### config.mk
export PLATFORM = ihp-sg13g2
export DESIGN_NAME = sync_down_counter_flat
export DESIGN_NICKNAME = d
export VERILOG_FILES = /design/src/rtl/sync_down_counter_pkg.sv /design/src/rtl/sync_down_counter_if.sv /design/src/rtl/sync_down_counter_dff_en_rn.sv /design/src/rtl/sync_down_counter.sv /design/src/flat_wrapper.sv
export SDC_FILE = /design/constraint.sdc
export NUM_CORES = 1
export LEC_CHECK = 0
export BUFFER_PORTS_ARGS = -buffer_cell sg13g2_buf_2
export CAP_MARGIN = 25
export CORE_AREA = 17 17 80 83
export DETAILED_ROUTE_END_ITERATION = 16
export DIE_AREA = 0 0 97 100
export HOLD_SLACK_MARGIN = 0.08
export PLACE_DENSITY_LB_ADDON = 0.15
export SYNTH_ARGS = -nofsm -noshare
export SYNTH_HDL_FRONTEND = slang
export SYNTH_SLANG_ARGS = --single-unit
### constraint.sdc
create_clock -name clk -period 1.32 [get_ports clk]
set_clock_uncertainty 0.15 [all_clocks]
set_input_delay 0.33 -clock clk [delete_from_list [all_inputs] [get_ports clk]]
set_output_delay 0.33 -clock clk [all_outputs]
set_load 0.03 [all_outputs]
### src/rtl/sync_down_counter_pkg.sv
// rtl/sync_down_counter_pkg.sv - shared types for the loadable down-counter/timer
package sync_down_counter_pkg;

    localparam int DEFAULT_WIDTH = 4;

    typedef enum logic [1:0] {
        IDLE = 2'b00,
        RUN  = 2'b01,
        DONE = 2'b10
    } state_t;

endpackage

### src/rtl/sync_down_counter_if.sv
// rtl/sync_down_counter_if.sv - load handshake, control and status bundle of the down-counter
interface sync_down_counter_if #(
    parameter int WIDTH = 4
);
    logic             load_valid;
    logic             load_ready;
    logic [WIDTH-1:0] load_value;
    logic             auto_reload;
    logic             en;
    logic             abort;
    logic [WIDTH-1:0] q;
    logic             busy;
    logic             tc;
    logic             done;

    modport master (
        output load_valid, load_value, auto_reload, en, abort,
        input  load_ready, q, busy, tc, done
    );

    modport slave (
        input  load_valid, load_value, auto_reload, en, abort,
        output load_ready, q, busy, tc, done
    );
endinterface

### src/rtl/sync_down_counter_dff_en_rn.sv
// rtl/sync_down_counter_dff_en_rn.sv - W-bit register with load enable and async active-low clear
module dff_en_rn #(
    parameter int W = 4
) (
    input  logic         clk,
    input  logic         rst_n,
    input  logic         en,
    input  logic [W-1:0] d,
    output logic [W-1:0] q
);
    always_ff @(posedge clk or negedge rst_n) begin
        if (!rst_n) begin
            q <= '0;
        end else if (en) begin
            q <= d;
        end
    end
endmodule

### src/rtl/sync_down_counter.sv
// rtl/sync_down_counter.sv - loadable down-counter/timer with one-shot and auto-reload modes
module sync_down_counter
    import sync_down_counter_pkg::*;
#(
    parameter int WIDTH = DEFAULT_WIDTH
) (
    input  logic                 clk,
    input  logic                 rst_n,
    sync_down_counter_if.slave   bus
);
    state_t           state_q, state_d;
    logic             accept, zero_load;
    logic             q_en, tc_d;
    logic [WIDTH-1:0] q_q, q_d, rld_q;
    logic             mode_q;
    logic             tc_q, done_q;
    logic             q_is_one, q_is_zero;

    assign bus.load_ready = (state_q == IDLE) || (state_q == DONE);
    assign bus.busy       = (state_q == RUN);
    assign bus.q          = q_q;
    assign bus.tc         = tc_q;
    assign bus.done       = done_q;

    assign accept    = bus.load_valid && bus.load_ready;
    assign zero_load = accept && (bus.load_value == '0);
    assign q_is_one  = (q_q == WIDTH'(1));
    assign q_is_zero = (q_q == '0);

    always_ff @(posedge clk or negedge rst_n) begin
        if (!rst_n) begin
            state_q <= IDLE;
        end else begin
            state_q <= state_d;
        end
    end

    always_comb begin
        state_d = state_q;
        q_en    = 1'b0;
        q_d     = q_q;
        tc_d    = 1'b0;
        case (state_q)
            IDLE, DONE: begin
                if (accept) begin
                    q_en    = 1'b1;
                    q_d     = bus.load_value;
                    tc_d    = zero_load;
                    state_d = zero_load ? DONE : RUN;
                end else if (state_q == DONE && bus.abort) begin
                    state_d = IDLE;
                end
            end
            RUN: begin
                if (bus.abort) begin
                    state_d = IDLE;
                    q_en    = 1'b1;
                    q_d     = '0;
                end else if (bus.en) begin
                    q_en = 1'b1;
                    tc_d = q_is_one;
                    // q only sits at 0 in RUN when auto-reload is active
                    if (!q_is_zero) begin
                        q_d = q_q - WIDTH'(1);
                    end else if (mode_q) begin
                        q_d = rld_q;
                    end
                    if (q_is_one && !mode_q) begin
                        state_d = DONE;
                    end
                end
            end
            default: begin
                state_d = IDLE;
                q_en    = 1'b1;
                q_d     = '0;
            end
        endcase
    end

    dff_en_rn #(.W(WIDTH)) u_q (
        .clk   (clk),
        .rst_n (rst_n),
        .en    (q_en),
        .d     (q_d),
        .q     (q_q)
    );

    dff_en_rn #(.W(WIDTH)) u_rld (
        .clk   (clk),
        .rst_n (rst_n),
        .en    (accept),
        .d     (bus.load_value),
        .q     (rld_q)
    );

    dff_en_rn #(.W(1)) u_mode (
        .clk   (clk),
        .rst_n (rst_n),
        .en    (accept),
        .d     (bus.auto_reload),
        .q     (mode_q)
    );

    always_ff @(posedge clk or negedge rst_n) begin
        if (!rst_n) begin
            tc_q   <= 1'b0;
            done_q <= 1'b0;
        end else begin
            tc_q   <= tc_d;
            done_q <= (state_d == DONE);
        end
    end
endmodule

### src/flat_wrapper.sv
// flat-port wrapper written by rule: the top's interface ports become plain ports
module sync_down_counter_flat import sync_down_counter_pkg::*;
#(
    parameter int WIDTH = DEFAULT_WIDTH
)
  (clk, rst_n, bus_load_valid, bus_load_value, bus_auto_reload, bus_en, bus_abort, bus_load_ready, bus_q, bus_busy, bus_tc, bus_done);
  sync_down_counter_if #(.WIDTH(WIDTH)) bus_i ();
  input  logic clk;
  input  logic rst_n;
  input wire logic [$bits(bus_i.load_valid)-1:0] bus_load_valid;
  input wire logic [$bits(bus_i.load_value)-1:0] bus_load_value;
  input wire logic [$bits(bus_i.auto_reload)-1:0] bus_auto_reload;
  input wire logic [$bits(bus_i.en)-1:0] bus_en;
  input wire logic [$bits(bus_i.abort)-1:0] bus_abort;
  output wire logic [$bits(bus_i.load_ready)-1:0] bus_load_ready;
  output wire logic [$bits(bus_i.q)-1:0] bus_q;
  output wire logic [$bits(bus_i.busy)-1:0] bus_busy;
  output wire logic [$bits(bus_i.tc)-1:0] bus_tc;
  output wire logic [$bits(bus_i.done)-1:0] bus_done;
  assign bus_i.load_valid = bus_load_valid;
  assign bus_i.load_value = bus_load_value;
  assign bus_i.auto_reload = bus_auto_reload;
  assign bus_i.en = bus_en;
  assign bus_i.abort = bus_abort;
  assign bus_load_ready = bus_i.load_ready;
  assign bus_q = bus_i.q;
  assign bus_busy = bus_i.busy;
  assign bus_tc = bus_i.tc;
  assign bus_done = bus_i.done;
  sync_down_counter #(.WIDTH(WIDTH)) u_core (.clk(clk), .rst_n(rst_n), .bus(bus_i));
endmodule
==> metrics.yaml, run 1 <==
outcome:
  status: "completed"
critical_path:
  crit_fanout: 6
  reg2reg_from: "u_core.u_q.q[0]"
  rr_worst_depth: 5
  arrival_ns: 0.68
  r2r_end: "u_core.u_q.q[2]"
  startpoint_type: "flip-flop"
  reg2reg_setup_slack_ns: 0.21
  end_kind: "primary output"
  crit_type: "flip-flop to primary output"
  required_ns: 0.84
timing:
  fin_crit_ns: 1.16
  rsz0062_at_grt: "no"
  period_share_pct: 87.9
  hold_viol_final: 0
  fmax_mhz: 862
  fin_tns_setup_ns: 0
  maxSlewHeadroom_pct: 87.5
  slew_viol_final: 0
  setup_viol: 0
  drv_fanout: 0
  worst_pin_slew_ns: 0.314
min_path:
  whs_path_depth: 1
  holdPathEnd: "u_core.u_rld.q[2]"
  hold_path.class: "flip-flop to flip-flop"
  hp-start: "u_core.u_rld.q[2]"
cells_and_area:
  drive_gt1_share_pct: 31.0
  utilization_pct: 35.9
  insertedDiodeCount: 0
  num-nets-final: 99
  area_growth_pct: 17.1
global_routing:
  antenna_found_initial: 0
  overflow: 0
  grt_pass1_vias: 578
  grt_pass1_wl_um: 3660
  grt_use_total_pct: 3.73
  grt_max_degree: 9
clocking:
  cts_hold_buf: 0
  root_buffer: "buf_2"
  max-clock-path-buffers: 2
  clk_latency_ns: 0.17
  htree_num_levels: 1
  cts_made_buffers: 3
  clkSinkCount: 12
  cts_setup_buffers: 0
  clkTransAtPathRegs_ns: 0.07
  tritoncts: "done"
  cts_resized: 0
logic_synthesis:
  ys_seq_area_share_pct: 50.8
  synth.distinct_cells: 20
  ys.warnings.count: 1
  synth_area_leaders: "dfrbpq_1, mux2_1, o21ai_1"
  syn_nets: 75
  yosys_register_bits: 12
  synth_cells: 65
  syn_area_um2: 1160
  yosysTopAreaCellShare_pct: 50.8
  yosysTopAreaCell: "dfrbpq_1"
  synth_area_per_cell_um2: 17.8
placed_design:
  hpwlAfterDp_um: 1860
  place_congestion: 0.477
  io_buffers: 17
floorplanning:
  core.rowCount: 16
  start_util_pct: 30.7
  nWellTaps: 0
  dieArea_um2: 9700
  top_level_ports: 18
  core_area_um2: 3770
  die_h_um: 100
  die_w_um: 97
power:
  peakVddDrop_mv: 5.21
  powerDensity_nw_per_um2: 829
  power.leakage_nw: 155
detailed_routing:
  wirelength_um: 2350
  metal3_length_um: 1130
  viasPerCell: 6.09
  dr_wl_metal4_um: 33
  antenna_left: 0
  vias: 530
  wl_per_cell_um: 27.0
  wl_metal2_um: 1180
  drt-initial-drc-count: 34
  drt_pass1_iterations: 3
  drc_errors: 0
run:
  cap_violations: 0
## cells by family (layout without fill, tap and decap cells)
| logic type | after synthesis | after routing | share of synthesized area, % |
|---|---|---|---|
| mux | 8 | 8 | 12.5 |
| buf+inv | 4 | 26 | 1.88 |
| simple gates | 25 | 25 | 20.7 |
| compound gates | 16 | 16 | 14.1 |
| flops | 12 | 12 | 50.8 |
## through the flow
| stage | setup WS [ns] | power (mW) | hold WS (ns) | std cells | cell area [um2] |
|---|---|---|---|---|---|
| floorplan | 0.191 | 0.904 | 0.146 | 65 | 1160 |
| global placement | 0.156 | 1.02 | 0.158 | 84 | 1330 |
| detailed placement | 0.156 | 1.02 | 0.159 | 84 | 1330 |
| CTS | 0.133 | 1.14 | 0.181 | 87 | 1360 |
| global route | 0.0650 | 1.19 | 0.183 | 87 | 1360 |
| finish | 0.160 | 1.12 | 0.176 | 87 | 1360 |
## critical path, stage by stage (launching register included)
cell      delay (ns)
dfrbpq_1        0.22
buf_1           0.14
buf_2           0.14
## layer usage
layer	share of wire, %	vias up	GRT usage, %
Metal5	0	-	0
Metal4	1.4	0	0
Metal3	48	6	5.77
Metal2	50	239	9.75
Metal1	-	285	-
## placed cells by master (no fill, tap or decap), drive strengths merged, types with 2 or more instances in the layout
cell / Yosys / final
buf: 0 / 22
dfrbpq: 12 / 12
o21ai: 8 / 8
mux2: 8 / 8
nor2: 5 / 5
nor2b: 5 / 5
inv: 4 / 4
nand2: 4 / 4
nor3: 4 / 4
a22oi: 3 / 3
a21oi: 3 / 3
a21o: 2 / 2
nor4: 2 / 2
nand2b: 2 / 2
or2: 2 / 2
## worst max-delay path by stage
stage	startpoint	to	slack [ns]	depth (start not counted)
floorplan	u_core.u_q.q[0]	u_core.u_q.q[2]	0.19	5
global placement	bus_load_value[1]	u_core.bus.done	0.16	4
detailed placement	bus_load_value[1]	u_core.bus.done	0.16	4
CTS	u_core.u_q.q[2]	bus_q[2]	0.13	2
global route	u_core.u_q.q[2]	bus_q[2]	0.07	2
finish	u_core.u_q.q[2]	bus_q[2]	0.16	2
## synth_stat cells
cell and number:
nor2b_1 3, a22oi_1 3, or2_1 1, inv_1 4, nor3_1 4, a21oi_2 1
a21oi_1 2, nand2b_1 1, nand3_1 1, or2_2 1, mux2_1 8, nor2_1 5
a21o_1 2, nor4_1 1, nand2b_2 1, nor4_2 1, o21ai_1 8, nor2b_2 2
nand2_1 4, dfrbpq_1 12
## flip-flops by register name, summed over array words and instances, names as in the netlist
register,count
u_core.u_q.q,4
u_core.u_rld.q,4
u_core.bus.done,1
u_core.state_q,1
u_core.u_mode.q,1
u_core.bus.tc,1
## power breakdown
group | total (mW) | switching [mW] | internal, mW
registers | 0.664 | 0.0565 | 0.608
logic | 0.341 | 0.182 | 0.159
clock network | 0.119 | 0.0734 | 0.0455
## final cells by class
type	instances	area (um2)
Timing Repair Buffer	19	171
Inverter	4	21.8
Multi-Input combinational cell	49	548
Sequential cell	12	588
Fill cell	259	2420
Clock buffer	3	27.2
(Power assumes the default switching activity.)
==> run 2, diff against run 1 <==
==> constraint.sdc (replaced) <==
create_clock -name clk -period 1.1 [get_ports clk]
set_clock_uncertainty 0.15 [all_clocks]
set_input_delay 0.275 -clock clk [delete_from_list [all_inputs] [get_ports clk]]
set_output_delay 0.275 -clock clk [all_outputs]
set_load 0.03 [all_outputs]
==> metrics.yaml, run 2 (synthesis gave the netlist of run 1 again) <==
timing:
  fin_crit_ns: 1.08
  fin_tns_setup_ns: 0  # unchanged
  setup_slack_ns: 0.0209  # was 0.160 ns
  setup_viol: 0  # unchanged
  maxSlewHeadroom_pct: 92.4  # was 87.5%
  fmax_mhz: 927
  drv_fanout: 0  # unchanged
  worst_pin_slew_ns: 0.190  # was 0.314 ns
  hold_viol_final: 0  # unchanged
  period_share_pct: 98.1
  rsz0062_at_grt: "yes"  # was no
  slew_viol_final: 0  # unchanged
  whs_ns: 0.150  # was 0.176 ns
placed_design:
  dpl_cell_area_um2: 1370  # was 1330 um2
  dpl_worst_slack_ns: 0.0240  # was 0.156 ns
  io_buffers: 17  # unchanged
  place_congestion: 0.455  # was 0.477
  dp.cells: 88  # was 84
detailed_routing:
  highest_layer: "Metal4"  # unchanged
  metal3_length_um: 1090  # was 1130 um
  wirelength_um: 2400  # was 2350 um
  wl_per_cell_um: 25.2  # was 27.0 um
  drc_errors: 0  # unchanged
  drt_pass1_iterations: 4  # was 3
  dr_wl_metal4_um: 77  # was 33 um
  antenna_left: 0  # unchanged
  vias: 577  # was 530
  viasPerCell: 6.07  # was 6.09
  drt-initial-drc-count: 43  # was 34
  wl_metal2_um: 1230  # was 1180 um
cells_and_area:
  insertedDiodeCount: 0  # unchanged
  layoutNonFillerInstCount: 95  # was 87
  design_area_um2: 1460  # was 1360 um2
  drive_gt1_share_pct: 37.9  # was 31.0%
  area_growth_pct: 26.5  # was 17.1%
  regArea_um2: 597  # was 588 um2
  reg_top3: "u_core.u_q.q: 4 flops, u_core.u_rld.q: 4 flops"  # unchanged
  num-nets-final: 106  # was 99
  utilization_pct: 38.8  # was 35.9%
  multi_input_area_um2: 553  # was 548 um2
  fillers: 248  # was 259
  layout_commonest_cell: "buf_2"  # unchanged
  layout_common_cells: "buf_2, o21ai_1, mux2_1"  # was buf_2, dfrbpq_1, o21ai_1, mux2_1, nor2_1
floorplanning:
  core.rowCount: 16  # unchanged
  die_h_um: 100  # unchanged
  start_util_pct: 30.7  # unchanged
  nWellTaps: 0  # unchanged
  core_area_um2: 3770  # unchanged
  die_w_um: 97  # unchanged
  top_level_ports: 18  # unchanged
  dieArea_um2: 9700  # unchanged
power:
  power.leakage_nw: 151  # was 155 nW
  peakVddDrop_mv: 4.77  # was 5.21 mV
  total_power_mw: 1.44  # was 1.12 mW
  powerDensity_nw_per_um2: 982  # was 829 nW/um2
critical_path:
  required_ns: 1.00  # was 0.84 ns
  crit_chain: "or2_2 > nor4_2 > nand2b_2 > a21oi_2 > mux2_1"  # was buf_1 > buf_2
  crit_family: "simple AND/OR/NAND/NOR gates"  # was buffers and inverters
  crit_fanout: 5  # was 6
  critical_path_buf_inv_count: 0  # was 2
  startpoint_type: "flip-flop"  # unchanged
  end_kind: "flip-flop"  # was primary output
  cp_slowest_cell: "dfrbpq_2"  # was dfrbpq_1
  crit_type: "flip-flop to flip-flop"  # was flip-flop to primary output
  arrival_ns: 0.98  # was 0.68 ns
  critPathMaxStageDelay_ns: 0.21  # was 0.22 ns
clocking:
  cts_hold_buf: 0  # unchanged
  max-clock-path-buffers: 2  # unchanged
  clk_latency_ns: 0.18  # was 0.17 ns
  htree_num_levels: 1  # unchanged
  tritoncts: "done"  # unchanged
  clkSinkCount: 12  # unchanged
  root_buffer: "buf_2"  # unchanged
  cts_made_buffers: 3  # unchanged
  clkTransAtPathRegs_ns: 0.08  # was 0.07 ns
global_routing:
  antenna_found_initial: 0  # unchanged
  grt_pass1_vias: 624  # was 578
  grt_use_total_pct: 3.81  # was 3.73%
  grt_pass1_wl_um: 3860  # was 3660 um
  grt_max_degree: 9  # unchanged
  overflow: 0  # unchanged
outcome:
  status: "completed"  # unchanged
run:
  cap_violations: 0  # unchanged
min_path:
  hold_path.class: "primary input to flip-flop"  # was flip-flop to flip-flop
==> run 2: repair_timing <==
action / CTS / global route
cloned: 0 / 0
pin swaps: 0 / 1
endpoints found under the hold margin: 0 / 0
setup buffers: 0 / 3
gates resized for setup: 1 / 10
setup endpoints to repair: 1 / 10
==> run 2: cell type report <==
type,instances,share of cell area [%]
Clock buffer,4,2.35
Inverter,4,1.49
Multi-Input combinational cell,49,37.8
Sequential cell,12,40.8
Timing Repair Buffer,26,17.6
==> run 2: worst paths after layout <==
check | startpoint | cells after the start | slack (ns) | end
worst max-delay path | u_core.u_q.q[1] | 5 | 0.02 | u_core.u_q.q[0]
worst min-delay path | bus_load_value[0] | 2 | 0.15 | u_core.u_rld.q[0]
worst max register to register | u_core.u_q.q[1] | 5 | 0.02 | u_core.u_q.q[0]
worst min register to register | u_core.u_rld.q[0] | 1 | 0.18 | u_core.u_rld.q[0]
max in group asynchronous | rst_n | 2 | 0.44 | u_core.u_rld.q[1]
min in group asynchronous | rst_n | 1 | 0.21 | u_core.u_q.q[2]
==> run 2: power by group <==
group / switching [mW] / internal, mW
Sequential: 0.0460 / 0.740
Clock: 0.0928 / 0.0648
Combinational: 0.257 / 0.238
Total: 0.396 / 1.04
==> run 2: metal layers <==
metal	vias up	track usage (%)
Metal1	302	-
Metal4	0	0.107
Metal5	-	0
Metal2	262	9.48
Metal3	13	6.15
==> run 3, diff against run 2 <==
--- a/config.mk
+++ b/config.mk
@@ -5,13 +5,14 @@
 export SDC_FILE = /design/constraint.sdc
 export NUM_CORES = 1
 export LEC_CHECK = 0
+export ABC_AREA = 1
 export BUFFER_PORTS_ARGS = -buffer_cell sg13g2_buf_2
-export CAP_MARGIN = 25
 export CORE_AREA = 17 17 80 83
 export DETAILED_ROUTE_END_ITERATION = 16
 export DIE_AREA = 0 0 97 100
 export HOLD_SLACK_MARGIN = 0.08
 export PLACE_DENSITY_LB_ADDON = 0.15
+export SKIP_LAST_GASP = 1
 export SYNTH_ARGS = -nofsm -noshare
 export SYNTH_HDL_FRONTEND = slang
 export SYNTH_SLANG_ARGS = --single-unit
==> metrics.yaml, run 3 <==
timing:
  setup_slack_ns: 0.0370  # was 0.0209 ns
  worst_pin_slew_ns: 0.199  # was 0.190 ns
  setup_viol: 0  # unchanged
  rsz0062_at_grt: "yes"  # unchanged
  period_share_pct: 96.6  # was 98.1%
  hold_viol_final: 0  # unchanged
  maxSlewHeadroom_pct: 92.1  # was 92.4%
  fmax_mhz: 941  # was 927 MHz
  slew_viol_final: 0  # unchanged
  drv_fanout: 0  # unchanged
  whs_ns: 0.118  # was 0.150 ns
  fin_crit_ns: 1.06  # was 1.08 ns
cells_and_area:
  multi_input_area_um2: 597  # was 553 um2
  area_growth_pct: 22.3  # was 26.5%
  layout_common_cells: "nand2_1, buf_2, inv_1"  # was buf_2, o21ai_1, mux2_1
  insertedDiodeCount: 0  # unchanged
  fillers: 247  # was 248
  reg_top3: "u_core.u_q.q: 4 flops, u_core.u_rld.q: 4 flops"  # unchanged
  num-nets-final: 138  # was 106
  regArea_um2: 591  # was 597 um2
  drive_gt1_share_pct: 29.4  # was 37.9%
  layout_commonest_cell: "nand2_1"  # was buf_2
  layoutNonFillerInstCount: 126  # was 95
placed_design:
  dpl_worst_slack_ns: 0.0151  # was 0.0240 ns
  dp.cells: 119  # was 88
  hpwlAfterDp_um: 2000
  place_congestion: 0.454  # was 0.455
  io_buffers: 17  # unchanged
logic_synthesis:
  synth.most_common_cell: "nand2_1"  # was dfrbpq_1
  synth-compound-area-share_pct: 6.54  # was 14.1%
  synth_flop_cell: "dfrbpq_1"  # unchanged
  synth_area_leaders: "dfrbpq_1, nand2_1, o21ai_1"  # was dfrbpq_1, mux2_1, o21ai_1
  synth.distinct_cells: 17  # was 20
  synth_mux_area_share_pct: 1.42  # was 12.5%
  yosysTopAreaCellShare_pct: 46.1  # was 50.8%
  synth_common_cells: "nand2_1, dfrbpq_1, inv_1, o21ai_1, nand3_1"  # was dfrbpq_1, mux2_1, o21ai_1, nor2_1
  yosysTopAreaCell: "dfrbpq_1"  # unchanged
  ys.warnings.count: 1  # unchanged
  ys_seq_area_share_pct: 46.1  # was 50.8%
  yosys_register_bits: 12  # unchanged
  synth_xor_area_share_pct: 1.14  # was 0%
  synth_cells: 93  # was 65
  synth_area_per_cell_um2: 13.7  # was 17.8 um2
  synth_simple_gate_area_share_pct: 37.7  # was 20.7%
  syn_area_um2: 1280  # was 1160 um2
  syn_nets: 103  # was 75
  synth_comb_area_leader: "simple AND/OR/NAND/NOR gates"  # unchanged
global_routing:
  grt_max_degree: 9  # unchanged
  grtUsagemetal3_pct: 6.27  # was 6.15%
  grt_pass1_wl_um: 4110  # was 3860 um
  antenna_found_initial: 0  # unchanged
  grt_use_metal2_pct: 10.8  # was 9.48%
  grt_use_total_pct: 4.10  # was 3.81%
  grt_pass1_vias: 650  # was 624
  use_metal4_pct: 0  # was 0.107%
  gr-max-usage-layer: "Metal2"  # unchanged
  overflow: 0  # unchanged
min_path:
  hold_path.class: "primary input to flip-flop"  # unchanged
  whs_path_depth: 3  # was 2
  holdPathEnd: "u_core.u_mode.q"  # was u_core.u_rld.q[0]
  hp-start: "bus_auto_reload"  # was bus_load_value[0]
floorplanning:
  core.rowCount: 16  # unchanged
  top_level_ports: 18  # unchanged
  die_w_um: 97  # unchanged
  core_area_um2: 3770  # unchanged
  dieArea_um2: 9700  # unchanged
  start_util_pct: 33.8  # was 30.7%
  nWellTaps: 0  # unchanged
  die_h_um: 100  # unchanged
critical_path:
  crit_fanout: 6  # was 5
  crit_type: "flip-flop to primary output"  # was flip-flop to flip-flop
  reg2reg_from: "u_core.u_q.q[0]"  # was u_core.u_q.q[1]
  rr_worst_depth: 7  # was 5
  r2r_end: "u_core.u_q.q[2]"  # was u_core.u_q.q[0]
  startpoint_type: "flip-flop"  # unchanged
  end_kind: "primary output"  # was flip-flop
  required_ns: 0.67  # was 1.00 ns
  arrival_ns: 0.64  # was 0.98 ns
  reg2reg_setup_slack_ns: 0.09  # was 0.02 ns
clocking:
  clkTransAtPathRegs_ns: 0.07  # was 0.08 ns
  tritoncts: "done"  # unchanged
  max-clock-path-buffers: 2  # unchanged
  cts_hold_buf: 0  # unchanged
  root_buffer: "buf_2"  # unchanged
  clkSinkCount: 12  # unchanged
  cts_made_buffers: 3  # unchanged
  clk_latency_ns: 0.17  # was 0.18 ns
  htree_num_levels: 1  # unchanged
power:
  powerDensity_nw_per_um2: 971  # was 982 nW/um2
  power.leakage_nw: 145  # was 151 nW
  total_power_mw: 1.52  # was 1.44 mW
  peakVddDrop_mv: 5.28  # was 4.77 mV
detailed_routing:
  drt-initial-drc-count: 53  # was 43
  drc_errors: 0  # unchanged
  wl_per_cell_um: 20.2  # was 25.2 um
  viasPerCell: 5.16  # was 6.07
  vias: 650  # was 577
  drt_pass1_iterations: 4  # unchanged
  antenna_left: 0  # unchanged
  wirelength_um: 2540  # was 2400 um
outcome:
  status: "completed"  # unchanged
run:
  cap_violations: 0  # unchanged
==> run 3: cell count changes after synthesis, moves of 3 or more <==
cell     delta
inv_1       +8
nand2_2     +3
mux2_1      -7
nor2_1      -4
nor2b_1     -3
nor2_2      +5
nand3_1     +5
nor3_1      -4
nand2_1    +30
==> run 3: metrics by stage <==
stage | setup TNS, ns | utilization [%] | instance area [um2]
after floorplan | 0 | - | 1280
after global placement | 0 | 39.7 | 1500
after detailed placement | 0 | 39.7 | 1500
after CTS | 0 | 40.5 | 1530
after global routing | -0.0143 | 41.3 | 1560
final | 0 | 41.3 | 1560
==> run 3: repair_timing <==
item	CTS	global route
pin swaps	0	2
gates cloned	0	0
resized for setup	1	1
setup endpoints to repair	1	5
setup buffers	0	4
==> run 3: area by class of cell <==
class | instances | share of cell area (%)
inverters | 14 | 5.81
repair buffers | 30 | 16.3
flip-flops and latches | 12 | 37.9
clock buffers | 3 | 1.74
multi-input cells | 67 | 38.3
==> run 3: kinds of logic (layout without fill, tap and decap cells) <==
logic type | after synthesis | count (layout)
flip-flops | 12 | 12
AO/OA/AOI/OAI | 9 | 9
buffers and inverters | 14 | 47
AND/OR/NAND/NOR | 56 | 56
XOR/XNOR | 1 | 1
multiplexers | 1 | 1
==> run 3: metal layers <==
metal   vias up  wire (um)
Metal1      370          -
Metal2      268       1360
Metal3       12       1140
Metal4        0         36
Metal5        -          0
==> run 3: how the worst max path moves through the flow <==
stage | startpoint | endpoint | slack (ns) | cells past startpoint
final | u_core.state_q[0] | bus_busy | 0.04 | 3
after CTS | u_core.state_q[0] | bus_busy | 0.02 | 3
after floorplan | u_core.state_q[0] | u_core.u_q.q[1] | 0.01 | 8
after detailed placement | bus_abort | u_core.u_q.q[2] | 0.02 | 6
after global placement | bus_abort | u_core.u_q.q[3] | 0.03 | 6
after global routing | u_core.state_q[0] | bus_busy | -0.01 | 3
==> run 3: where the power goes <==
group	internal [mW]	switching [mW]	total, mW
Sequential	0.750	0.0573	0.808
Clock	0.0548	0.0916	0.147
Combinational	0.221	0.340	0.562
Total	1.03	0.489	1.52
==> run 3: worst max-delay path, stage by stage (launching register included) <==
cell and delay (ns):
dfrbpq_2 0.24, inv_8 0.04, nor2_2 0.06, buf_2 0.13
